## src/rtl/ultrasonic_scan_ctrl.sv

```systemverilog
// Round-robin scheduler for three ultrasonic rangers (left, front, right).
// One shared engine fires a trigger, times the echo pulse, applies a guard
// interval, then moves on to the next sensor.
module ultrasonic_scan_ctrl #(
  parameter int unsigned TRIG_CYC  = 500,
  parameter int unsigned RISE_TMO  = 50000,
  parameter int unsigned ECHO_MAX  = 1000000,
  parameter int unsigned GUARD_CYC = 3000000,
  parameter int unsigned THRESH    = 29000
) (
  input  logic        clk,
  input  logic        rst,
  input  logic        enable,
  input  logic [2:0]  echo,
  output logic [2:0]  trig,
  output logic [19:0] left_time,
  output logic [19:0] front_time,
  output logic [19:0] right_time,
  output logic [2:0]  valid,
  output logic [2:0]  tmo,
  output logic [2:0]  obstacle,
  output logic        busy,
  output logic [1:0]  sel
);

  localparam logic [2:0] S_IDLE  = 3'd0;
  localparam logic [2:0] S_TRIG  = 3'd1;
  localparam logic [2:0] S_WAIT  = 3'd2;
  localparam logic [2:0] S_MEAS  = 3'd3;
  localparam logic [2:0] S_GUARD = 3'd4;

  localparam logic [21:0] TRIG_LAST  = 22'(TRIG_CYC - 1);
  localparam logic [21:0] RISE_LAST  = 22'(RISE_TMO - 1);
  localparam logic [21:0] ECHO_LIM   = 22'(ECHO_MAX);
  localparam logic [21:0] GUARD_LAST = 22'(GUARD_CYC - 1);
  localparam logic [19:0] ECHO_SAT   = 20'(ECHO_MAX);
  localparam logic [19:0] THRESH_W   = 20'(THRESH);

  logic [2:0]  state_q, state_d;
  logic [21:0] cnt_q, cnt_d;
  logic [1:0]  sel_q, sel_d;
  logic [2:0]  echo_s1_q, echo_s2_q;
  logic        echo_cur;
  logic        done;
  logic [19:0] done_val;
  logic        done_tmo;
  logic [19:0] left_q, front_q, right_q;
  logic [2:0]  valid_q, tmo_q, obstacle_q;

  // A measurement counts as an obstacle only if it is a real, unsaturated echo.
  function automatic logic is_obstacle(input logic [19:0] val, input logic sat);
    return !sat && (val < THRESH_W);
  endfunction

  // Two-flop synchronizer on the asynchronous echo pins.
  always_ff @(posedge clk or posedge rst) begin
    if (rst) begin
      echo_s1_q <= 3'b000;
      echo_s2_q <= 3'b000;
    end else begin
      echo_s1_q <= echo;
      echo_s2_q <= echo_s1_q;
    end
  end

  assign echo_cur = echo_s2_q[sel_q];

  // Slot sequencing: next state, shared counter and sensor selection.
  always_comb begin
    state_d  = state_q;
    cnt_d    = cnt_q + 22'd1;
    sel_d    = sel_q;
    done     = 1'b0;
    done_val = ECHO_SAT;
    done_tmo = 1'b0;
    case (state_q)
      S_IDLE: begin
        cnt_d = 22'd0;
        if (enable) state_d = S_TRIG;
      end
      S_TRIG: begin
        if (cnt_q == TRIG_LAST) begin
          state_d = S_WAIT;
          cnt_d   = 22'd0;
        end
      end
      S_WAIT: begin
        if (echo_cur) begin
          // The rise cycle itself is the first counted echo cycle.
          state_d = S_MEAS;
          cnt_d   = 22'd1;
        end else if (cnt_q == RISE_LAST) begin
          done     = 1'b1;
          done_tmo = 1'b1;
          state_d  = S_GUARD;
          cnt_d    = 22'd0;
        end
      end
      S_MEAS: begin
        if (!echo_cur) begin
          done     = 1'b1;
          done_val = cnt_q[19:0];
          state_d  = S_GUARD;
          cnt_d    = 22'd0;
        end else if (cnt_q == ECHO_LIM) begin
          done     = 1'b1;
          done_tmo = 1'b1;
          state_d  = S_GUARD;
          cnt_d    = 22'd0;
        end
      end
      S_GUARD: begin
        if (cnt_q == GUARD_LAST) begin
          cnt_d   = 22'd0;
          sel_d   = (sel_q == 2'd2) ? 2'd0 : sel_q + 2'd1;
          state_d = enable ? S_TRIG : S_IDLE;
        end
      end
      default: begin
        state_d = S_IDLE;
        cnt_d   = 22'd0;
      end
    endcase
  end

  // Control state registers.
  always_ff @(posedge clk or posedge rst) begin
    if (rst) begin
      state_q <= S_IDLE;
      cnt_q   <= 22'd0;
      sel_q   <= 2'd0;
    end else begin
      state_q <= state_d;
      cnt_q   <= cnt_d;
      sel_q   <= sel_d;
    end
  end

  // Result registers: width, status, obstacle and strobe all update together.
  always_ff @(posedge clk or posedge rst) begin
    if (rst) begin
      left_q     <= 20'd0;
      front_q    <= 20'd0;
      right_q    <= 20'd0;
      valid_q    <= 3'b000;
      tmo_q      <= 3'b000;
      obstacle_q <= 3'b000;
    end else begin
      valid_q <= 3'b000;
      if (done) begin
        case (sel_q)
          2'd0: begin
            left_q        <= done_val;
            valid_q[0]    <= 1'b1;
            tmo_q[0]      <= done_tmo;
            obstacle_q[0] <= is_obstacle(done_val, done_tmo);
          end
          2'd1: begin
            front_q       <= done_val;
            valid_q[1]    <= 1'b1;
            tmo_q[1]      <= done_tmo;
            obstacle_q[1] <= is_obstacle(done_val, done_tmo);
          end
          2'd2: begin
            right_q       <= done_val;
            valid_q[2]    <= 1'b1;
            tmo_q[2]      <= done_tmo;
            obstacle_q[2] <= is_obstacle(done_val, done_tmo);
          end
          default: ;
        endcase
      end
    end
  end

  // Trigger is decoded from state so reset removes it immediately.
  assign trig       = (state_q == S_TRIG) ? (3'b001 << sel_q) : 3'b000;
  assign busy       = (state_q != S_IDLE);
  assign sel        = sel_q;
  assign left_time  = left_q;
  assign front_time = front_q;
  assign right_time = right_q;
  assign valid      = valid_q;
  assign tmo        = tmo_q;
  assign obstacle   = obstacle_q;

endmodule

```

## config.mk

```make
export PLATFORM = asap7
export DESIGN_NAME = ultrasonic_scan_ctrl
export DESIGN_NICKNAME = d
export VERILOG_FILES = /design/src/rtl/ultrasonic_scan_ctrl.sv
export SDC_FILE = /design/constraint.sdc
export NUM_CORES = 1
export LEC_CHECK = 0
export BUFFER_PORTS_ARGS = -buffer_cell BUFx4_ASAP7_75t_R
export CORE_MARGIN = 2
export CORE_UTILIZATION = 53
export CORNER = TC
export CTS_CLUSTER_SIZE = 14
export DETAILED_ROUTE_END_ITERATION = 7
export GPL_ROUTABILITY_DRIVEN = 0
export MAX_ROUTING_LAYER = M5
export PLACE_DENSITY = 0.87
export SYNTH_ARGS = -nofsm -noshare
export SYNTH_HDL_FRONTEND = slang
export SYNTH_SLANG_ARGS = --single-unit
export TNS_END_PERCENT = 1
```

## constraint.sdc

```tcl
# times in ps, capacitances in fF
create_clock -name clk -period 950 [get_ports clk]
set_input_delay 142.5 -clock clk [delete_from_list [all_inputs] [get_ports clk]]
set_output_delay 142.5 -clock clk [all_outputs]
set_load 0.5 [all_outputs]
```

==> results of run 1 <==
through the flow:
stage / utilization / hold slack [ps] / total power [mW] / worst slack (ps) / instance area, um^2
2_1_floorplan: - / 46.6 / 0.154 / 537 / 73.6
3_3_place_gp: 0.652 / 46.9 / 0.173 / 513 / 81.9
3_5_place_dp: 0.652 / 47.6 / 0.174 / 507 / 81.9
4_1_cts: 0.667 / 43.9 / 0.248 / 496 / 83.8
5_1_grt: 0.667 / 47.0 / 0.256 / 484 / 83.8
6_report: 0.667 / 43.1 / 0.247 / 495 / 83.8
cell type report:
type,count,area (um^2)
clock buffers,14,1.78
clock inverters,1,0.102
fillers,633,41.8
inverters,98,4.36
multi-input cells,224,23.8
flip-flops and latches,102,38.7
well taps,82,2.39
tie cells,102,4.46
repair buffers,81,8.25
layout by cell type (no fill, tap or decap), types with 7 or more instances in the layout:
| master | instances |
|---|---|
| AND3x1 | 24 |
| OR4x1 | 7 |
| AOI22x1 | 22 |
| NAND2x1 | 28 |
| OR2x2 | 14 |
| INVx1 | 94 |
| AND2x2 | 8 |
| OR3x1 | 27 |
| OAI22x1 | 15 |
| NOR2x1 | 7 |
| TIEHIx1 | 102 |
| BUFx4 | 89 |
| OR5x1 | 7 |
| OAI21x1 | 10 |
| AND4x1 | 7 |
| DFFASRHQNx1 | 102 |
| AO32x1 | 15 |
| AO21x1 | 13 |
cell families (layout without fill, tap and decap cells):
kind of cell,Yosys count,in the layout,synth area share
buf+inv,127,194,0.0975
flops,102,102,0.559
simple gates,133,133,0.177
compound gates,88,88,0.159
xor+xnor,3,3,0.00716
other cells,1,102,0.000632
registers in the layout (all words and copies together), names as in the netlist:
| register | cells |
|---|---|
| echo_s2_q | 3 |
| echo_s1_q | 3 |
| state_q | 3 |
| left_time | 20 |
| valid | 3 |
| right_time | 20 |
| front_time | 20 |
| cnt_q | 22 |
| sel | 2 |
| obstacle | 3 |
| tmo | 3 |
worst register-to-register path, stage by stage, from the launching register on:
cell and delay, ps:
DFFASRHQNx1 93, NAND2x1 27, OR5x1 50, OR5x1 55
OA22x2 36, AO21x1 73, INVx2 68, OA21x2 37
per-layer routing:
layer / track usage / routed length (um) / vias to the layer above
M1: - / - / 1726
M2: 0.162 / 476 / 2653
M3: 0.156 / 753 / 393
M4: 0.0307 / 195 / 67
M5: 0.0175 / 32 / 0
M6: - / 0 / 0
M7: - / 0 / -
final timing paths:
path	startpoint	endpoint
worst max-delay path	cnt_q[13]	tmo[0]
worst max register to register	cnt_q[13]	tmo[0]
worst min-delay path	echo_s1_q[0]	echo_s2_q[0]
min in group asynchronous	rst	right_time[3]
worst min register to register	echo_s1_q[0]	echo_s2_q[0]
max in group asynchronous	rst	sel[0]
power groups by stage:
stage / sequential (mW) / clock [mW] / combinational, mW
5_1_grt: 0.103 / 0.0789 / 0.0734
3_3_place_gp: 0.105 / 0 / 0.0682
2_1_floorplan: 0.102 / 0 / 0.0520
3_5_place_dp: 0.105 / 0 / 0.0691
4_1_cts: 0.102 / 0.0755 / 0.0696
6_report: 0.102 / 0.0752 / 0.0696
==> impl_metrics.csv, run 1 <==
group,metric,value,unit
outcome,status,"finished clean",
worst_setup_path,rrSetupSlack,495,ps
min_path,hold_depth,1,
clocking,cts_root_buffer,"BUFx4",
floorplan,row_count,41,
sta,drv_slew,0,
sta,rsz0062_at_grt,"no",
worst_setup_path,critPathMostFrequentCell,"OR5x1",
route,drt_pass1_iterations,4,
grt,grt_max_degree,76,
route,vias,4839,
worst_setup_path,max_stage_delay,93,ps
sta,relSlewSlack,0.253,
clocking,cts.sinks,102,
clocking,h-tree-depth,3,
yosys,netlist_top_cells_area,"DFFASRHQNx1 56%, INVx1 6.0%, AOI22x1 4.6%, NAND2x1 3.5%, OR3x1 3.4%",
clocking,post_cts.repair.setup_buffers,0,
route,avgRoutedWirePerCell,2.07,um
worst_setup_path,path_class,"register to register",
route,antenna_left,0,
yosys,netlist_instances,454,
pwr,p_int,160,uW
final_layout,drive_gt1_frac,0.212,
yosys,synth_top_cell_area_share,0.559,
route,vias_per_cell,6.87,
pwr,ir_worst_vdd,1.31,mV
yosys,synth_common_cells,"102 x DFFASRHQNx1, 95 x INVx1, 28 x NAND2x1",
clocking,cts_made_buffers,9,
clocking,cts_resized,0,
yosys,synthArstFlopShare,1.00,
placement,dp_hpwl,1.10,mm
pwr,sw_frac_of_total,0.353,
grt,grt_pass1_vias,4485,
grt,grt_first_pass_wirelength,2.36,mm
pwr,comb_power_share,0.281,
placement,port-buffer-count,80,
floorplan,core,126,um^2
worst_setup_path,path_cells,"NAND2x1 -> OR5x1 -> OR5x1 -> OA22x2 -> AO21x1 -> INVx2 -> OA21x2",
yosys,yosysMostFrequentCell,"DFFASRHQNx1",
worst_setup_path,crit_family,"compound AO/OA/AOI/OAI gates",
yosys,synth_seq_cells,102,
clocking,clk_pin_slew,27,ps
worst_setup_path,critPathLaunchType,"register",
worst_setup_path,cp_max_fo,14,
final_layout,fin_cells,704,
pwr,total_leakage_power,63.9,nW
clocking,tritoncts,"done",
sta,worstMarginPinSlew,239,ps
sta,timing.setup.tns,0,ps
clocking,hold_buffers,0,
worst_setup_path,reg2reg_depth,7,
yosys,synth-seq-area-share,0.559,
worst_setup_path,crit_slowest_cell,"DFFASRHQNx1",
pwr,p_sw,87.2,uW
yosys,yosys.area.top_type,"DFFASRHQNx1",
route,drt_iter0_drc,263,
worst_setup_path,critPathBufInv,1,
worst_setup_path,crit_required,1000,ps
yosys,syn-mean-instance-area,0.152,um^2
final_layout,antenna_cells,0,
floorplan,ios,81,
pwr,powerDensity,2950,nW/um^2
grt,grt_use_total,0.0983,
yosys,syn-cell-area,69.2,um^2
run,maxCapViolations,0,
pwr,p_seq_frac,0.415,
sta,timing.fmax,2.20,GHz
sta,hold_violations,0,
worst_setup_path,endpoint_kind,"register",
pwr,power_frac_clock,0.304,
floorplan,fp.dieW,15.4,um
worst_setup_path,cp.depth,7,
yosys,ys.flop_type,"DFFASRHQNx1",
route,wl,1.46,mm
clocking,clock_path_buffers,2,
route,drc,0,
placement,dp_cells,689,
clocking,clock_latency,67,ps
final_layout,area_delta_synth_final,21.0,%
worst_setup_path,arrival,504,ps
sta,finalCritPeriodShare,0.479,
min_path,hold_class,"register to register",
sta,finClkSkew,5.84,ps
sta,period_minus_slack,455,ps
final_layout,nNetsFinal,624,
grt,grt_overflow,0,
floorplan,initial_core_util,0.551,
sta,setup_viol,0,
floorplan,die_area,238,um^2
floorplan,dieHeight,15.4,um
yosys,ys_types,34,
yosys,ys_warn_count,1,
(Power assumes the default switching activity.)
==> inputs of run 2 (changes only) <==
--- a/config.mk
+++ b/config.mk
@@ -7,13 +7,13 @@
 export LEC_CHECK = 0
 export BUFFER_PORTS_ARGS = -buffer_cell BUFx4_ASAP7_75t_R
 export CORE_MARGIN = 2
-export CORE_UTILIZATION = 53
+export CORE_UTILIZATION = 52
 export CORNER = TC
 export CTS_CLUSTER_SIZE = 14
 export DETAILED_ROUTE_END_ITERATION = 7
 export GPL_ROUTABILITY_DRIVEN = 0
 export MAX_ROUTING_LAYER = M5
-export PLACE_DENSITY = 0.87
+export PLACE_DENSITY = 0.89
 export SYNTH_ARGS = -nofsm -noshare
 export SYNTH_HDL_FRONTEND = slang
 export SYNTH_SLANG_ARGS = --single-unit
==> constraint.sdc (replaced) <==
# times in ps, capacitances in fF
create_clock -name clk -period 410 [get_ports clk]
set_input_delay 61.5 -clock clk [delete_from_list [all_inputs] [get_ports clk]]
set_output_delay 61.5 -clock clk [all_outputs]
set_load 0.5 [all_outputs]
==> run 2 against run 1 <==
  * Combinational power increased by 150%
  * Clock skew decreased by 0.83 ps
  * Largest cell class unchanged
  * Worst hold slack got worse by 29 ps
  * Routed wire length increased by 3.6%
  * Final area increased by 2.5%
  * Critical path depth decreased by 3
==> impl_metrics.csv, run 2 (synthesized netlist as in run 1, its figures left out) <==
group,metric,value,unit
final_layout,fin_cells,732,
sta,timing.setup.tns,0,ps
final_layout,antenna_cells,0,
clocking,cts_made_buffers,9,
placement,placed_area,84.0,um^2
floorplan,initial_core_util,0.533,
route,wl_m3,772,um
worst_setup_path,endpoint_kind,"primary output",
route,drc,0,
final_layout,area_delta_synth_final,24.0,%
floorplan,die_area,241,um^2
worst_setup_path,max_stage_delay,89,ps
worst_setup_path,path_class,"register to primary output",
final_layout,final_cell_mix,"102 x DFFASRHQNx1, 102 x TIEHIx1, 94 x INVx1",
pwr,p_total,566,uW
sta,hold_violations,0,
worst_setup_path,crit_required,349,ps
route,antenna_left,0,
route,vias_per_cell,6.74,
route,drt_pass1_iterations,4,
sta,finClkSkew,5.00,ps
placement,port-buffer-count,80,
clocking,h-tree-depth,3,
final_layout,drive_gt1_frac,0.244,
pwr,powerDensity,6590,nW/um^2
final_layout,largest_reg_flops,22,
worst_setup_path,crit_family,"simple AND/OR/NAND/NOR gates",
worst_setup_path,cp_max_fo,8,
route,drt_iter0_drc,190,
grt,grt_first_pass_wirelength,2.43,mm
clocking,cts_root_buffer,"BUFx4",
route,m2_length,485,um
worst_setup_path,critPathBufInv,2,
sta,drv_slew,0,
clocking,clock_latency,68,ps
sta,timing.fmax,2.65,GHz
sta,period_minus_slack,377,ps
pwr,total_leakage_power,68.2,nW
min_path,hold_class,"primary input to register",
min_path,hp-start,"echo[0]",
grt,grt_use_total,0.101,
worst_setup_path,critPathLaunchType,"register",
worst_setup_path,path_cells,"NAND2x1 -> INVx1 -> AND2x2 -> BUFx4",
sta,setup_viol,0,
route,wl,1.51,mm
clocking,clk_pin_slew,30,ps
pwr,ir_worst_vdd,2.79,mV
run,maxCapViolations,0,
route,m4_length,212,um
floorplan,ios,81,
grt,grt_overflow,0,
grt,grt_pass1_vias,4604,
final_layout,fin_area,85.8,um^2
final_layout,regMostFlops,"cnt_q",
clocking,tritoncts,"done",
placement,dp_hpwl,1.17,mm
sta,finalCritPeriodShare,0.920,
placement,dp_cells,713,
outcome,status,"finished clean",
worst_setup_path,worstSetupStartpoint,"sel[1]",
worst_setup_path,arrival,316,ps
floorplan,fp.dieW,15.5,um
grt,grt_max_degree,58,
floorplan,row_count,42,
route,vias,4935,
sta,relSlewSlack,0.400,
worst_setup_path,crit_slowest_cell,"DFFASRHQNx1",
floorplan,dieHeight,15.5,um
sta,rsz0062_at_grt,"no",
floorplan,core,130,um^2
route,avgRoutedWirePerCell,2.06,um
clocking,clock_path_buffers,2,
worst_setup_path,r2r_start,"cnt_q[0]",
final_layout,nNetsFinal,649,
sta,worstMarginPinSlew,192,ps
clocking,cts.sinks,102,
run 2: cell types whose count changed in the layout (fill, tap and decap cells not counted), sizes merged:
cell / change
INV: +5
BUF: +21
run 2: layout make-up:
type | count | area [um^2]
clock inverter | 6 | 0.554
tap | 84 | 2.45
inverter | 98 | 4.36
clock buffer | 10 | 1.09
sequential | 102 | 38.7
timing repair buffer | 106 | 10.5
fill | 665 | 44.0
tie | 102 | 4.46
multi-input combinational | 224 | 23.8
run 2: where the power goes:
part / internal [mW] / switching (mW) / total (mW)
Clock: 0.0560 / 0.102 / 0.158
Sequential: 0.215 / 0.0213 / 0.236
Combinational: 0.0807 / 0.0902 / 0.171
Total: 0.352 / 0.214 / 0.566
run 2: worst paths after layout:
path / to / slack [ps] / cells past startpoint
min reg2reg: echo_s2_q[1] / 43 / 1
min in group asynchronous: right_time[9] / 29 / 2
max in group asynchronous: state_q[2] / 268 / 3
max: trig[0] / 33 / 4
max reg2reg: tmo[2] / 40 / 7
min: echo_s1_q[0] / 14 / 2
run 2: timing repair:
action | 4_1_cts | 5_1_grt
endpoints found under the hold margin | 3 | 0
hold buffers | 3 | 0
setup buffers | 0 | 0
resized for setup | 0 | 0
run 2: metrics by stage:
step	setup WS, ps	hold WS [ps]	utilization
after floorplan	53.7	46.6	-
after global placement	54.2	47.0	0.647
after detailed placement	49.0	48.4	0.647
after CTS	33.6	12.3	0.661
final	32.9	13.7	0.661
after global routing	20.7	9.00	0.661
run 2: per-layer routing:
metal | part of all wire | GRT usage | vias up
M7 | 0 | - | -
M6 | 0 | - | 0
M5 | 0.026 | 0.0205 | 0
M4 | 0.14 | 0.0285 | 55
M3 | 0.51 | 0.162 | 420
M2 | 0.32 | 0.166 | 2683
M1 | - | - | 1777
run 2: worst register-to-register path, stage by stage (launching register included):
cell and delay (ps):
DFFASRHQNx1 90, OR3x1 48, OR2x2 32, OR5x1 50, OA22x2 36, AO21x1 28
INVx2 35, OA21x2 35
==> inputs of run 3 (changes only) <==
--- a/config.mk
+++ b/config.mk
@@ -5,10 +5,12 @@
 export SDC_FILE = /design/constraint.sdc
 export NUM_CORES = 1
 export LEC_CHECK = 0
+export ABC_AREA = 1
 export BUFFER_PORTS_ARGS = -buffer_cell BUFx4_ASAP7_75t_R
 export CORE_MARGIN = 2
-export CORE_UTILIZATION = 52
+export CORE_UTILIZATION = 53
 export CORNER = TC
+export CTS_BUF_LIST = BUFx4_ASAP7_75t_R BUFx8_ASAP7_75t_R
 export CTS_CLUSTER_SIZE = 14
 export DETAILED_ROUTE_END_ITERATION = 7
 export GPL_ROUTABILITY_DRIVEN = 0
==> run 3 against run 2 <==
  * Critical path depth is 6 higher
  * Routed wire length up 10%
  * Sequential cell count stayed put
  * Register-to-register slack got worse by 15 ps
  * Final cell count up 17%
  * Maximum frequency fell by 2.2%
  * Core utilization is 0.11 points higher
  * Via count up 12%
  * Highest routed layer unchanged
==> impl_metrics.csv, run 3 <==
group,metric,value,unit
outcome,status,"finished clean",
sta,timing.fmax,2.59,GHz
yosys,synthArstFlopShare,1.00,
pwr,ir_worst_vdd,2.50,mV
final_layout,area_delta_synth_final,20.3,%
clocking,cts_resized,0,
grt,grt_overflow,0,
floorplan,row_count,44,
floorplan,initial_core_util,0.551,
clocking,cts_made_buffers,9,
clocking,cts_root_buffer,"BUFx4",
final_layout,largest_reg_flops,22,
final_layout,drive_gt1_frac,0.266,
floorplan,dieHeight,16.3,um
yosys,netlist_instances,579,
pwr,p_sw,249,uW
route,vias_per_cell,6.43,
yosys,netlist_top_cells_area,"DFFASRHQNx1 48%, INVx1 6.4%, NOR2x1 6.0%, AND3x1 5.8%, AOI21x1 5.3%",
pwr,p_seq_frac,0.394,
pwr,total_leakage_power,79.9,nW
sta,relSlewSlack,0.472,
min_path,hold_class,"primary input to register",
yosys,ys_types,30,
yosys,yosys.area.top_type,"DFFASRHQNx1",
clocking,cts.sinks,102,
route,drt_iter0_drc,97,
yosys,syn-cell-area,79.8,um^2
yosys,synth-seq-area-share,0.484,
yosys,ys.flop_type,"DFFASRHQNx1",
clocking,post_cts.repair.setup_buffers,0,
sta,finalCritPeriodShare,0.940,
placement,port-buffer-count,80,
yosys,synth_top_cell_area_share,0.484,
sta,whs,14.1,ps
pwr,comb_power_share,0.355,
final_layout,final_cell_mix,"116 x INVx1, 102 x DFFASRHQNx1, 102 x TIEHIx1",
sta,period_minus_slack,385,ps
route,drc,0,
worst_setup_path,cp_max_fo,18,
grt,grt_max_degree,50,
floorplan,ios,81,
worst_setup_path,path_class,"register to register",
grt,grt_first_pass_wirelength,2.68,mm
grt,grt_use_total,0.102,
sta,timing.setup.tns,0,ps
final_layout,nNetsFinal,774,
sta,rsz0062_at_grt,"no",
sta,setup_viol,0,
worst_setup_path,crit_required,460,ps
final_layout,regMostFlops,"cnt_q",
floorplan,fp.dieW,16.3,um
sta,finClkSkew,5.10,ps
floorplan,core,145,um^2
worst_setup_path,endpoint_kind,"register",
pwr,sw_frac_of_total,0.412,
worst_setup_path,critPathLaunchType,"register",
route,vias,5528,
route,wl,1.67,mm
placement,dp_hpwl,1.34,mm
pwr,powerDensity,6290,nW/um^2
sta,drv_slew,0,
clocking,clock_latency,68,ps
run,maxCapViolations,0,
final_layout,final_common_cell,"INVx1",
worst_setup_path,arrival,436,ps
grt,grt_pass1_vias,5210,
floorplan,die_area,265,um^2
yosys,synth_seq_cells,102,
pwr,power_frac_clock,0.250,
clocking,h-tree-depth,3,
clocking,clock_path_buffers,2,
sta,worstMarginPinSlew,169,ps
yosys,ys_warn_count,1,
yosys,synth_common_cells,"117 x INVx1, 102 x DFFASRHQNx1, 55 x NOR2x1",
yosys,syn-mean-instance-area,0.138,um^2
route,avgRoutedWirePerCell,1.94,um
sta,hold_violations,0,
yosys,yosysMostFrequentCell,"INVx1",
pwr,p_int,355,uW
route,antenna_left,0,
route,drt_pass1_iterations,3,
clocking,clk_pin_slew,29,ps
clocking,tritoncts,"done",
final_layout,antenna_cells,0,
## run 3: cell families (layout without fill, tap and decap cells)
logic type                Yosys count  count (layout)  share of synthesized area
DFF                               102             102                      0.484
and+or+nand+nor                   227             227                      0.270
buffers and inverters             145             237                      0.101
xor gates and xnor gates            5               5                     0.0100
AOI/OAI and AO/OA                  99              99                      0.134
other                               1             102                   0.000548
## run 3: cell type report
| type | instances | area (um^2) |
|---|---|---|
| Fill cell | 725 | 48.9 |
| Sequential cell | 102 | 38.7 |
| Multi-Input combinational cell | 331 | 33.1 |
| Timing Repair Buffer | 98 | 9.93 |
| Inverter | 124 | 5.82 |
| Tie cell | 102 | 4.46 |
| Tap cell | 88 | 2.57 |
| Clock buffer | 10 | 1.09 |
| Clock inverter | 5 | 0.423 |
## run 3: timing repair
item	in CTS	in global routing
endpoints found under the hold margin	3	0
endpoints found under the setup margin	0	0
hold buffers	3	0
## run 3: power groups by stage
stage,logic [mW],clock network [mW],registers (mW)
final,0.215,0.151,0.238
after CTS,0.215,0.152,0.238
after floorplan,0.161,0,0.241
after global placement,0.211,0,0.243
after detailed placement,0.214,0,0.244
after global routing,0.227,0.160,0.240
## run 3: metrics by stage
stage / cell area [um^2] / cells / setup slack (ps) / utilization / power, mW
after global routing: 96.0 / 860 / 12.1 / 0.662 / 0.627
after floorplan: 84.3 / 680 / 66.9 / - / 0.402
after detailed placement: 94.3 / 842 / 30.5 / 0.650 / 0.458
after CTS: 96.0 / 860 / 30.6 / 0.662 / 0.605
after global placement: 94.3 / 842 / 41.3 / 0.650 / 0.454
final: 96.0 / 860 / 24.6 / 0.662 / 0.604
## run 3: final timing paths
kind,from,end,slack (ps),cells past startpoint
max in group asynchronous,rst,sel[0],265,3
min reg2reg,echo_s1_q[1],echo_s2_q[1],42,1
min,echo[2],echo_s1_q[2],14,2
min in group asynchronous,rst,left_time[11],24,2
max,cnt_q[0],right_time[8],25,10
max reg2reg,cnt_q[0],right_time[8],25,10
## run 3: routing by layer
| layer | up-vias | global-route usage | wire (um) |
|---|---|---|---|
| M6 | 0 | - | 0 |
| M1 | 2063 | - | - |
| M7 | - | - | 0 |
| M2 | 2986 | 0.169 | 547 |
| M4 | 62 | 0.0252 | 200 |
| M5 | 0 | 0.0178 | 46 |
| M3 | 417 | 0.168 | 873 |
## run 3: worst max-delay path: stages (launching register included)
cell and delay (ps):
DFFASRHQNx1 76, NOR2x1 26, NAND2x1 28, NOR2x1 35, NAND2x1 26, NOR2x1 14
NAND2x1 15, OAI21x1 41, NAND2x2 40, BUFx6f 34, AO21x2 25
